[src/rtl/anc_i2s_tx_if.sv]
// Controller-side handshake of the I2S output stage.
//   write_output : push strobe from the LMS controller, one clk per sample
//   out_sample   : sample captured when write_output=1
//   start_sample : one-clk frame-start pulse back to the controller
interface anc_i2s_tx_if #(
    parameter int unsigned DATASIZE = 24
);
    logic                write_output;
    logic [DATASIZE-1:0] out_sample;
    logic                start_sample;

    modport master (
        output write_output,
        output out_sample,
        input  start_sample
    );

    modport slave (
        input  write_output,
        input  out_sample,
        output start_sample
    );
endinterface

[src/rtl/anc_i2s_tx.sv]
// I2S master transmitter for the noise-canceller output.
// Buffers controller samples in a small FIFO, sends each sample on both
// channels of one I2S frame and paces the controller with start_sample.
// Ports:
//   clk, rst_n  : clock, asynchronous active-low reset
//   enable      : 1 = run, 0 = idle (FIFO flushed, outputs quiet)
//   ctl         : controller handshake (write_output, out_sample, start_sample)
//   bclk, lrclk, sdata : I2S bit clock, word select (1 = right), serial data
//   overflow    : one-clk pulse when a push is dropped on a full FIFO
//   underflow   : one-clk pulse when a frame starts with an empty FIFO
//   fifo_level  : current FIFO occupancy
module anc_i2s_tx #(
    parameter int unsigned DATASIZE   = 24,
    parameter int unsigned SLOT       = 32,
    parameter int unsigned BCLK_DIV   = 4,
    parameter int unsigned FIFO_DEPTH = 2
) (
    input  logic                            clk,
    input  logic                            rst_n,
    input  logic                            enable,
    anc_i2s_tx_if.slave                     ctl,
    output logic                            bclk,
    output logic                            lrclk,
    output logic                            sdata,
    output logic                            overflow,
    output logic                            underflow,
    output logic [$clog2(FIFO_DEPTH+1)-1:0] fifo_level
);

    localparam int unsigned HALF  = BCLK_DIV / 2;
    localparam int unsigned DIV_W = (HALF > 1) ? $clog2(HALF) : 1;
    localparam int unsigned BIT_W = $clog2(2 * SLOT);
    localparam int unsigned LVL_W = $clog2(FIFO_DEPTH + 1);
    localparam int unsigned PTR_W = (FIFO_DEPTH > 1) ? $clog2(FIFO_DEPTH) : 1;
    localparam int unsigned IDX_W = (DATASIZE > 1) ? $clog2(DATASIZE) : 1;

    typedef enum logic {
        IDLE = 1'b0,
        RUN  = 1'b1
    } state_e;

    state_e              state_q;
    logic [DIV_W-1:0]    div_q;
    logic [BIT_W-1:0]    bit_q;
    logic                bclk_q;
    logic                lrclk_q;
    logic                sdata_q;
    logic [DATASIZE-1:0] hold_q;
    logic [PTR_W-1:0]    rd_ptr_q;
    logic [PTR_W-1:0]    wr_ptr_q;
    logic [LVL_W-1:0]    level_q;
    logic [LVL_W-1:0]    level_d;
    logic                start_q;
    logic                ovf_q;
    logic                unf_q;
    logic [DATASIZE-1:0] mem_q [FIFO_DEPTH];

    logic                run_c;
    logic                fall_c;
    logic                wrap_c;
    logic                pop_c;
    logic                push_c;
    logic                ovf_c;
    logic                unf_c;
    logic                sdata_c;
    logic [BIT_W-1:0]    bit_nxt_c;
    logic [BIT_W-1:0]    pos_c;
    logic [IDX_W-1:0]    idx_c;

    function automatic logic [PTR_W-1:0] ptr_inc(input logic [PTR_W-1:0] p);
        return (p == PTR_W'(FIFO_DEPTH - 1)) ? '0 : p + PTR_W'(1);
    endfunction

    // Bit-clock events, slot position of the next bit and FIFO push/pop decisions
    always_comb begin
        run_c     = 1'b0;
        fall_c    = 1'b0;
        wrap_c    = 1'b0;
        pop_c     = 1'b0;
        push_c    = 1'b0;
        ovf_c     = 1'b0;
        unf_c     = 1'b0;
        sdata_c   = 1'b0;
        bit_nxt_c = '0;
        pos_c     = '0;
        idx_c     = '0;
        level_d   = level_q;

        run_c     = (state_q == RUN) && enable;
        fall_c    = run_c && bclk_q && (div_q == DIV_W'(HALF - 1));
        wrap_c    = fall_c && (bit_q == BIT_W'(2 * SLOT - 1));
        bit_nxt_c = wrap_c ? '0 : bit_q + BIT_W'(1);
        pos_c     = (bit_nxt_c >= BIT_W'(SLOT)) ? bit_nxt_c - BIT_W'(SLOT) : bit_nxt_c;
        idx_c     = IDX_W'(DATASIZE - 32'(pos_c));
        // Position 0 is the one-bclk I2S delay slot; MSB goes out at position 1
        if ((pos_c >= BIT_W'(1)) && (pos_c <= BIT_W'(DATASIZE))) begin
            sdata_c = hold_q[idx_c];
        end

        pop_c   = wrap_c && (level_q != '0);
        unf_c   = wrap_c && (level_q == '0);
        // A pop on the same clk frees the slot, so a push into a full FIFO is accepted
        push_c  = run_c && ctl.write_output && ((level_q != LVL_W'(FIFO_DEPTH)) || pop_c);
        ovf_c   = run_c && ctl.write_output && !push_c;
        level_d = level_q + LVL_W'(push_c) - LVL_W'(pop_c);
    end

    // Sample storage; contents are don't-care while empty, so no reset
    always_ff @(posedge clk) begin
        if (push_c) begin
            mem_q[wr_ptr_q] <= ctl.out_sample;
        end
    end

    // Mode FSM, divider, bit counter, FIFO pointers and registered outputs
    always_ff @(posedge clk or negedge rst_n) begin
        if (!rst_n) begin
            state_q  <= IDLE;
            div_q    <= '0;
            bit_q    <= '0;
            bclk_q   <= 1'b0;
            lrclk_q  <= 1'b0;
            sdata_q  <= 1'b0;
            hold_q   <= '0;
            rd_ptr_q <= '0;
            wr_ptr_q <= '0;
            level_q  <= '0;
            start_q  <= 1'b0;
            ovf_q    <= 1'b0;
            unf_q    <= 1'b0;
        end else if (!enable || (state_q == IDLE)) begin
            // Idle, or leaving run: everything quiet and flushed.
            // Entering run is itself a frame start with an empty FIFO.
            state_q  <= enable ? RUN : IDLE;
            start_q  <= enable;
            div_q    <= '0;
            bit_q    <= '0;
            bclk_q   <= 1'b0;
            lrclk_q  <= 1'b0;
            sdata_q  <= 1'b0;
            hold_q   <= '0;
            rd_ptr_q <= '0;
            wr_ptr_q <= '0;
            level_q  <= '0;
            ovf_q    <= 1'b0;
            unf_q    <= 1'b0;
        end else begin
            start_q <= wrap_c;
            ovf_q   <= ovf_c;
            unf_q   <= unf_c;

            if (div_q == DIV_W'(HALF - 1)) begin
                div_q  <= '0;
                bclk_q <= ~bclk_q;
            end else begin
                div_q <= div_q + DIV_W'(1);
            end

            if (fall_c) begin
                bit_q   <= bit_nxt_c;
                lrclk_q <= (bit_nxt_c >= BIT_W'(SLOT));
                sdata_q <= sdata_c;
            end

            if (pop_c) begin
                hold_q   <= mem_q[rd_ptr_q];
                rd_ptr_q <= ptr_inc(rd_ptr_q);
            end else if (unf_c) begin
                hold_q <= '0;
            end

            if (push_c) begin
                wr_ptr_q <= ptr_inc(wr_ptr_q);
            end

            level_q <= level_d;
        end
    end

    assign ctl.start_sample = start_q;
    assign bclk             = bclk_q;
    assign lrclk            = lrclk_q;
    assign sdata            = sdata_q;
    assign overflow         = ovf_q;
    assign underflow        = unf_q;
    assign fifo_level       = level_q;

endmodule
[src/flat_wrapper.sv]
// flat-port wrapper written by rule: the top's interface ports become plain ports
module anc_i2s_tx_flat 
#(
    parameter int unsigned DATASIZE   = 24,
    parameter int unsigned SLOT       = 32,
    parameter int unsigned BCLK_DIV   = 4,
    parameter int unsigned FIFO_DEPTH = 2
)
  (clk, rst_n, enable, bclk, lrclk, sdata, overflow, underflow, fifo_level, ctl_write_output, ctl_out_sample, ctl_start_sample);
  anc_i2s_tx_if #(.DATASIZE(DATASIZE)) ctl_i ();
  input  logic clk;
  input  logic rst_n;
  input  logic enable;
  output logic bclk;
  output logic lrclk;
  output logic sdata;
  output logic overflow;
  output logic underflow;
  output logic [$clog2(FIFO_DEPTH+1)-1:0] fifo_level;
  input wire logic [$bits(ctl_i.write_output)-1:0] ctl_write_output;
  input wire logic [$bits(ctl_i.out_sample)-1:0] ctl_out_sample;
  output wire logic [$bits(ctl_i.start_sample)-1:0] ctl_start_sample;
  assign ctl_i.write_output = ctl_write_output;
  assign ctl_i.out_sample = ctl_out_sample;
  assign ctl_start_sample = ctl_i.start_sample;
  anc_i2s_tx #(.DATASIZE(DATASIZE), .SLOT(SLOT), .BCLK_DIV(BCLK_DIV), .FIFO_DEPTH(FIFO_DEPTH)) u_core (.clk(clk), .rst_n(rst_n), .enable(enable), .ctl(ctl_i), .bclk(bclk), .lrclk(lrclk), .sdata(sdata), .overflow(overflow), .underflow(underflow), .fifo_level(fifo_level));
endmodule
[config.mk]
export PLATFORM = asap7
export DESIGN_NAME = anc_i2s_tx_flat
export DESIGN_NICKNAME = d
export VERILOG_FILES = /design/src/rtl/anc_i2s_tx_if.sv /design/src/rtl/anc_i2s_tx.sv /design/src/flat_wrapper.sv
export SDC_FILE = /design/constraint.sdc
export NUM_CORES = 1
export LEC_CHECK = 0
export BUFFER_PORTS_ARGS = -buffer_cell BUFx3_ASAP7_75t_R
export CAP_MARGIN = 25
export CORE_MARGIN = 1
export CORE_UTILIZATION = 50
export CORNER = TC
export DETAILED_ROUTE_END_ITERATION = 7
export PLACE_DENSITY = 0.7
export SYNTH_ARGS = -nofsm -noshare
export SYNTH_HDL_FRONTEND = slang
export SYNTH_SLANG_ARGS = --single-unit
[constraint.sdc]
# times in ps, capacitances in fF
create_clock -name clk -period 990 [get_ports clk]
set_input_delay 0 -clock clk [delete_from_list [all_inputs] [get_ports clk]]
set_output_delay 0 -clock clk [all_outputs]
set_load 0.5 [all_outputs]
======== Word-level counts from Yosys, hierarchy flattened ========
Memories as Yosys holds them, arrays and structs flattened.
Cells that the tools add are included.
word-level totals
  output and inout bits ................... 8
  register bits ........................... 42
  memories kept ........................... 1
  memory bits (writable) .................. 48
  logic and storage cells ................. 82
  input port bits ......................... 28
cells by class
  equal/unequal tests ..................... 2
  reduce and logical (&&, ||, !) cells .... 21
  magnitude comparators ................... 4
  mux-type cells .......................... 31
  add/sub/neg operators ................... 8
  bitwise operators ....................... 2
memory list
  memory        depth  width  read ports  clocked after memory_dff  write ports  RTL line          source
  u_core.mem_q  2      24     1           0                         1            anc_i2s_tx.sv:56  logic [DATASIZE-1:0] mem_q [FIFO_DEPTH];
operator list
  operator               count
  $mux W24               3
  $mux W6                4
  $mux W1                22
  $logic_and A1 B1 Y1    10
  $reduce_bool A2 Y1     5
  $add A6 B1 Y6 const B  1
  $eq A6 B6 Y1 const B   1
  $ge A6 B1 Y1 const B   1
  $ge A6 B6 Y1 const B   1
  $le A6 B5 Y1 const B   1
  $lt A5 B6 Y1 const B   1
  $sub A6 B6 Y6 const B  1
  $bmux W1 S5            1
  $sub A5 B5 Y5 const A  1
  $add A1 B1 Y1 const B  3
  $reduce_bool A3 Y1     1
  $add A2 B1 Y2          1
  $logic_not A1 Y1       2
  $logic_not A2 Y1       1
  $logic_or A1 B1 Y1     2
  $mux W2                1
  $ne A2 B2 Y1 const B   1
  $not A1 Y1             2
  $sub A2 B1 Y2          1

======== Logic depth before layout (Yosys ltp) ========
Gate-level depths: netlist of the first run.
  depth in word-level cells ............... 13
  mapped depth ............................ 8
  gate-level depth less buffers ........... 5

======== Worst setup path before layout of the first run ========
OpenSTA, ideal clock, no wires.
  path kind ............................... reg-to-reg
  start point ............................. register u_core.bit_q[2]
  end point ............................... register u_core.hold_q[10]
  stages on the path, launching flop included .. 8
  clock period less this slack ............ 327.1 ps
  slack ................................... 662.9 ps
  data arrival time ....................... 298.9 ps
  cells stage by stage .................... DFFASRHQNx1 -> OR5x1 -> BUFx3 -> OR4x1 -> AO21x1 -> BUFx3 -> BUFx3 -> OAI22x1
between the ends
  longest elaborated chain between the ends .. 5
  elaborated cells between the ends (all ways) .. 7
  those cells by class .................... eq/ne (1); mux (2); reduce/logical (4)
ends and longest elaborated chain
  element                 RTL line           source
  from (decl)             anc_i2s_tx.sv:44   logic [BIT_W-1:0] bit_q;
  from (signal assigned)  anc_i2s_tx.sv:160  bit_q <= bit_nxt_c;
  $eq A6 B6 Y1 *          anc_i2s_tx.sv:91   wrap_c = fall_c && (bit_q == BIT_W'(2 * SLOT - 1));
  $logic_and A1 B1 Y1 *   anc_i2s_tx.sv:91
  $logic_and A1 B1 Y1     anc_i2s_tx.sv:100  pop_c = wrap_c && (level_q != '0);
  $mux W24                anc_i2s_tx.sv:165  if (pop_c) begin
  $mux W24                anc_i2s_tx.sv:131  end else if (!enable || (state_q == IDLE)) begin
  to (signal assigned)    anc_i2s_tx.sv:166  hold_q <= mem_q[rd_ptr_q];
  to (decl)               anc_i2s_tx.sv:48   logic [DATASIZE-1:0] hold_q;
Mark *: on every way between the ends. The rest lies on a longest branch, timed or not.
A chain may end at the register's enable or synchronous reset.

======== Final worst setup path of the first run ========
  start point ............................. register u_core.bit_q[0]
  end point ............................... memory u_core.mem_q[1][1]
between the ends
  longest elaborated chain between the ends .. 7
ends and longest elaborated chain
  element                        RTL line           source
  $eq A6 B6 Y1                   anc_i2s_tx.sv:91
  $logic_and A1 B1 Y1            anc_i2s_tx.sv:91
  $logic_and A1 B1 Y1            anc_i2s_tx.sv:100
  $logic_or A1 B1 Y1             anc_i2s_tx.sv:103  push_c = run_c && ctl.write_output && ((level_q != LVL_W'(FIFO_DEPTH)) || pop_c);
  $logic_and A1 B1 Y1            anc_i2s_tx.sv:103
  $mux W1                        anc_i2s_tx.sv:110  if (push_c) begin
  $mux W1 (implied by the code)  anc_i2s_tx.sv:111  mem_q[wr_ptr_q] <= ctl.out_sample;
  to (decl)                      anc_i2s_tx.sv:56
Every way passes these cells.

==> impl_metrics.json, run 1 <==
{
  "status": "completed",
  "num_vias": 3920,
  "layout_commonest_cell": "BUFx2",
  "cellInternalPower_uw": 166,
  "fill_cells": 569,
  "layout-drive-gt1-share_pct": 46.5,
  "synthCells": 396,
  "seq_area_um2": 29.5,
  "cpMaxStageDelayCell": "DFFASRHQNx1",
  "dieArea_um2": 165,
  "wl_m3_um": 483,
  "drtAntennaViolNets": 0,
  "multi_input_area_um2": 25.7,
  "yosysWarnings": 1,
  "drtIter0Drc": 61,
  "gp_congestion": 0.522,
  "clkLatencyLatePin_ps": 65,
  "io_pins": 36,
  "clkSlewWorstSetupHoldPaths_ps": 27,
  "wirelength_um": 957,
  "cts_tree": "built",
  "leakagePower_nw": 57.8,
  "htreeDepth": 3,
  "dp_hpwl_um": 602,
  "ctsResizeCount": 0,
  "initial_core_util_pct": 51.6,
  "cts_sinks": 89,
  "fin_ws_ps": 522,
  "worstHoldPathType": "in2reg",
  "peakVddDrop_uv": 1620,
  "m4RoutedLength_um": 61,
  "die_w_um": 12.8,
  "p_sw_share_pct": 28.2,
  "finalSetupTns_ps": 0,
  "grt_max_degree": 50,
  "numCtsBuffers": 9,
  "synth-main-ff-cell": "DFFHQNx1",
  "synth_async_sr_flop_share_pct": 46.1,
  "area_growth_pct": 24.9,
  "fp.dieH_um": 12.8,
  "max_freq_ghz": 2.14,
  "seq_area_frac_synth_pct": 50.3,
  "wl_m2_um": 389,
  "dr.pass1.iters": 2,
  "layout_common_cells": "BUFx2 (106), NAND2x1 (60), OA21x2 (48), DFFHQNx1 (48)",
  "combPwrFrac_pct": 23.7,
  "crit_required_ps": 1044,
  "startpoint_type": "flop",
  "avgRoutedWirePerCell_um": 1.47,
  "root_buffer": "BUFx4",
  "fp-row-count": 39,
  "grt.total_usage_pct": 7.75,
  "critPathKind": "reg2reg",
  "syn_area_um2": 58.7,
  "p_seq_share_pct": 48.3,
  "clockBufferDepth": 2,
  "period_needed_ps": 468,
  "maxCapViolCount": 0,
  "synth.avg_cell_area_um2": 0.148,
  "grt-ovfl-total": 0,
  "p_per_area_nw_per_um2": 3150,
  "top_layer_used": "M5",
  "slew_viol_final": 0,
  "drc_errors": 0,
  "crit_fanout": 48,
  "clkPwrFrac_pct": 28.0,
  "finClkSkew_ps": 4.15,
  "fin_crit_sh_pct": 47.3,
  "num_antenna_cells": 0,
  "rsz0062_at_grt": "no",
  "path_cells": "OR5x1 -> OA211x2 -> OR4x1 -> BUFx3 -> NAND2x1 -> OA21x2 -> BUFx2",
  "synth_cell_types": 28,
  "p_sw_uw": 65.0,
  "dp_worst_setup_slack_ps": 556,
  "postCtsHoldBufs": 106,
  "grt_pass1_vias": 3898,
  "crit_path_end_kind": "flop",
  "worstMarginPinSlew_ps": 198,
  "grt_pass1_wl_um": 1690,
  "hold_viol_final": 0,
  "final-setup-viol-count": 0,
  "vias_per_cell": 6.03,
  "cpPeakStageDelay_ps": 123,
  "port_buffers": 35,
  "maxSlewHeadroom_pct": 38.3,
  "critPathArrivalTime_ps": 523,
  "nets": 595,
  "postCtsSetupBuffers": 0,
  "synth-seq-cells": 89,
  "design.core.area_um2": 114
}
-- cells in the mapped netlist (6+ instances only) --
library cell / n / share of area [%]
DFFASRHQNx1: 41 / 26
AND3x1: 9 / 1.3
DFFHQNx1: 48 / 24
AO21x1: 34 / 5.1
BUFx3: 10 / 1.5
BUFx2: 9 / 1.1
AND2x2: 34 / 5.1
INVx1: 25 / 1.9
OA211x2: 12 / 2.4
OR2x2: 6 / 0.89
OAI22x1: 24 / 6.0
NAND2x1: 60 / 8.9
OA21x2: 48 / 8.3
OR3x1: 6 / 0.89
-- path summary, 6_finish.rpt --
kind	from	end	slack, ps	cells past startpoint
max in group asynchronous	rst_n	u_core.hold_q[1]	940	4
min in group asynchronous	rst_n	u_core.fifo_level[1]	8	4
hold / removal	ctl_write_output	u_core.overflow	3	5
setup / recovery	u_core.bit_q[0]	u_core.mem_q[1][1]	522	7
setup reg to reg	u_core.bit_q[0]	u_core.mem_q[1][1]	522	7
hold reg to reg	u_core.hold_q[18]	u_core.hold_q[18]	55	1
-- state kept, by name, summed over array words and instances (netlist names) --
register	flops
u_core.div_q	1
u_core.overflow	1
u_core.bclk	1
u_core.mem_q	48
u_core.ctl.start_sample	1
u_core.hold_q	24
u_core.fifo_level	2
u_core.underflow	1
u_core.wr_ptr_q	1
u_core.lrclk	1
u_core.bit_q	5
u_core.rd_ptr_q	1
u_core.sdata	1
u_core.state_q	1
-- cell type report --
type	count	share of cell area (%)
Tap cell	78	3.10
Multi-Input combinational cell	256	35.1
Tie cell	41	2.45
Sequential cell	89	40.3
Inverter	25	1.49
Clock inverter	4	0.577
Clock buffer	12	1.83
Timing Repair Buffer	145	15.2
-- routing by layer --
layer | track usage (%) | vias to the layer above
M3 | 16.0 | 135
M4 | 2.82 | 26
M2 | 16.9 | 2122
M7 | 0 | -
M1 | - | 1637
M6 | 0 | 0
M5 | 2.23 | 0
-- power by group through the flow --
stage | clock network [mW] | logic (mW) | registers [mW]
after floorplan | 0 | 0.0379 | 0.114
after global placement | 0 | 0.0428 | 0.115
after detailed placement | 0 | 0.0433 | 0.115
after CTS | 0.0656 | 0.0545 | 0.111
after global routing | 0.0688 | 0.0576 | 0.112
final | 0.0646 | 0.0546 | 0.112
-- worst max-delay path, delay by kind of cell, from the launching register on --
kind,cells,cell delay [ps]
simple gates,3,157
buf+inv,2,65
compound gates,2,69
flops,1,123
-- stage by stage --
| step | utilization, % | hold slack (ps) | instances | area [µm²] | total power [mW] |
|---|---|---|---|---|---|
| 3_5_place_dp | 56.1 | 9.04 | 528 | 63.8 | 0.158 |
| 2_1_floorplan | - | -21.2 | 436 | 60.5 | 0.152 |
| 3_3_place_gp | 56.1 | 8.99 | 528 | 63.8 | 0.158 |
| 4_1_cts | 64.5 | 0.191 | 650 | 73.3 | 0.232 |
| 5_1_grt | 64.5 | 0.512 | 650 | 73.3 | 0.239 |
| 6_report | 64.5 | 3.16 | 650 | 73.3 | 0.231 |
-- logic make-up (layout without fill, tap and decap cells) --
group                  count (synthesis)  count (layout)  share of synthesized area, %
other                                  1              41                        0.0745
buffers and inverters                 50             186                          5.81
AND/OR/NAND/NOR                      125             125                          18.8
XOR/XNOR                               4               4                          1.09
flip-flops                            89              89                          50.3
AO/OA/AOI/OAI                        127             127                          23.9
(Power assumes the default switching activity.)
==> run 2: changes to the inputs <==
clock period = 440 ps   (was 990 ps; I/O delays follow)
==> impl_metrics.json, run 2 (synthesis gave the netlist of run 1 again) <==
{
  "status": "completed",
  "grt-ovfl-total": 0,
  "io_pins": 36,
  "critPathKind": "reg2reg",
  "rsz0062_at_grt": "no",
  "layout_common_cells": "BUFx2 (107), NAND2x1 (60), OA21x2 (48), DFFHQNx1 (48)",
  "clkPwrFrac_pct": 34.4,
  "r2r-end": "u_core.mem_q[0][16]",
  "timing.rr.start": "u_core.bit_q[2]",
  "clkSlewWorstSetupHoldPaths_ps": 28,
  "cellInternalPower_uw": 426,
  "num_antenna_cells": 0,
  "postCtsSetupBuffers": 0,
  "reg2reg_slack_ps": 56,
  "p_per_area_nw_per_um2": 7650,
  "crit_fanout": 49,
  "reg2reg_depth": 7,
  "top_layer_used": "M5",
  "wl_m3_um": 487,
  "htreeDepth": 3,
  "finClkSkew_ps": 4.44,
  "num_vias": 3998,
  "dp_hpwl_um": 611,
  "port_buffers": 35,
  "layout-drive-gt1-share_pct": 47.0,
  "finalSetupTns_ps": 0,
  "top_regs": "u_core.mem_q x48, u_core.hold_q x24, u_core.bit_q x5",
  "crit_path_end_kind": "flop",
  "peakVddDrop_uv": 3030,
  "worstMarginPinSlew_ps": 190,
  "leakagePower_nw": 60.5,
  "slew_viol_final": 0,
  "startpoint_type": "flop",
  "dieArea_um2": 165,
  "period_needed_ps": 384,
  "drtAntennaViolNets": 0,
  "nets": 600,
  "m4RoutedLength_um": 58,
  "initial_core_util_pct": 51.6,
  "gp_congestion": 0.531,
  "combPwrFrac_pct": 21.7,
  "fp-row-count": 39,
  "wl_m2_um": 397,
  "drc_errors": 0,
  "max_freq_ghz": 2.61,
  "min_path_cells": 5,
  "design.core.area_um2": 114,
  "layout_commonest_cell": "BUFx2",
  "die_w_um": 12.8,
  "maxSlewHeadroom_pct": 40.7,
  "p_seq_share_pct": 43.8,
  "grt_pass1_vias": 3942,
  "top_register": "u_core.mem_q",
  "fp.dieH_um": 12.8,
  "final-setup-viol-count": 0,
  "fin_util_pct": 65.7,
  "grt.total_usage_pct": 7.73,
  "vias_per_cell": 6.10,
  "cts_sinks": 89,
  "fin_crit_sh_pct": 87.2,
  "worstHoldPathType": "in2reg",
  "cts_tree": "built",
  "design_power_total_uw": 572,
  "drtIter0Drc": 38,
  "numCtsBuffers": 9,
  "root_buffer": "BUFx4",
  "crit_required_ps": 493,
  "wirelength_um": 969,
  "critPathArrivalTime_ps": 437,
  "holdPathEnd": "u_core.mem_q[0][12]",
  "grt_pass1_wl_um": 1680,
  "clockBufferDepth": 2,
  "area_growth_pct": 27.2,
  "worstHoldStart": "ctl_out_sample[12]",
  "p_sw_uw": 146,
  "avgRoutedWirePerCell_um": 1.48,
  "largest_register_ffs": 48,
  "hold_viol_final": 0,
  "clkLatencyLatePin_ps": 65,
  "grt_max_degree": 50,
  "maxCapViolCount": 0,
  "dr.pass1.iters": 4,
  "p_sw_share_pct": 25.5
}
[run 2: cell count changes in the layout (fill, tap and decap cells not counted), sizes merged]
cell and change:
INV -2, BUF +7
[run 2: cell type report]
| class | instances | area, µm² |
|---|---|---|
| fill | 585 | 39.0 |
| sequential | 89 | 29.5 |
| multi-input combinational | 256 | 25.7 |
| timing repair buffer | 150 | 11.7 |
| clock buffer | 14 | 2.41 |
| tap | 78 | 2.27 |
| tie | 41 | 1.79 |
| inverter | 25 | 1.09 |
| clock inverter | 2 | 0.204 |
[run 2: per-stage QoR]
stage	std cells	setup WS, ps	cell area (µm²)	hold slack [ps]
floorplan	436	113	60.5	-21.2
global placement	532	81.6	64.3	9.08
detailed placement	532	77.7	64.3	9.11
CTS	654	67.6	74.6	0.960
global route	655	44.5	74.7	1.07
finish	655	56.2	74.7	4.99
[run 2: power by group through the flow]
stage | combinational (mW) | sequential [mW] | clock, mW
3_5_place_dp | 0.0980 | 0.258 | 0
5_1_grt | 0.131 | 0.252 | 0.207
6_report | 0.124 | 0.251 | 0.197
3_3_place_gp | 0.0972 | 0.258 | 0
2_1_floorplan | 0.0852 | 0.256 | 0
4_1_cts | 0.123 | 0.251 | 0.199
[run 2: repair_timing]
action                                 in CTS  in global routing
resized for setup                           0                  0
endpoints found under the hold margin     103                  1
hold buffers                              106                  1
[run 2: worst max path at each step]
stage / from / to / slack (ps) / depth (start not counted)
6_report: u_core.bit_q[2] / u_core.mem_q[0][16] / 56 / 7
5_1_grt: u_core.bit_q[2] / u_core.mem_q[0][16] / 44 / 7
4_1_cts: u_core.bit_q[2] / u_core.mem_q[0][10] / 68 / 7
3_5_place_dp: u_core.bit_q[2] / u_core.hold_q[6] / 78 / 5
3_3_place_gp: u_core.bit_q[2] / u_core.hold_q[1] / 82 / 5
2_1_floorplan: u_core.bit_q[2] / u_core.hold_q[10] / 113 / 7
[run 2: per-layer routing]
| layer | vias up | GRT usage, % |
|---|---|---|
| M1 | 1647 | - |
| M2 | 2179 | 16.9 |
| M3 | 148 | 16.0 |
| M4 | 24 | 2.19 |
| M5 | 0 | 2.66 |
| M6 | 0 | 0 |
| M7 | - | 0 |
[run 2: worst max-delay path, stage by stage, from the launching register on]
cell         delay (ps)
DFFASRHQNx1          86
OR5x1                75
OA211x2              42
OR4x1                42
BUFx6f               35
NAND2x1              25
OA21x2               25
BUFx2                18
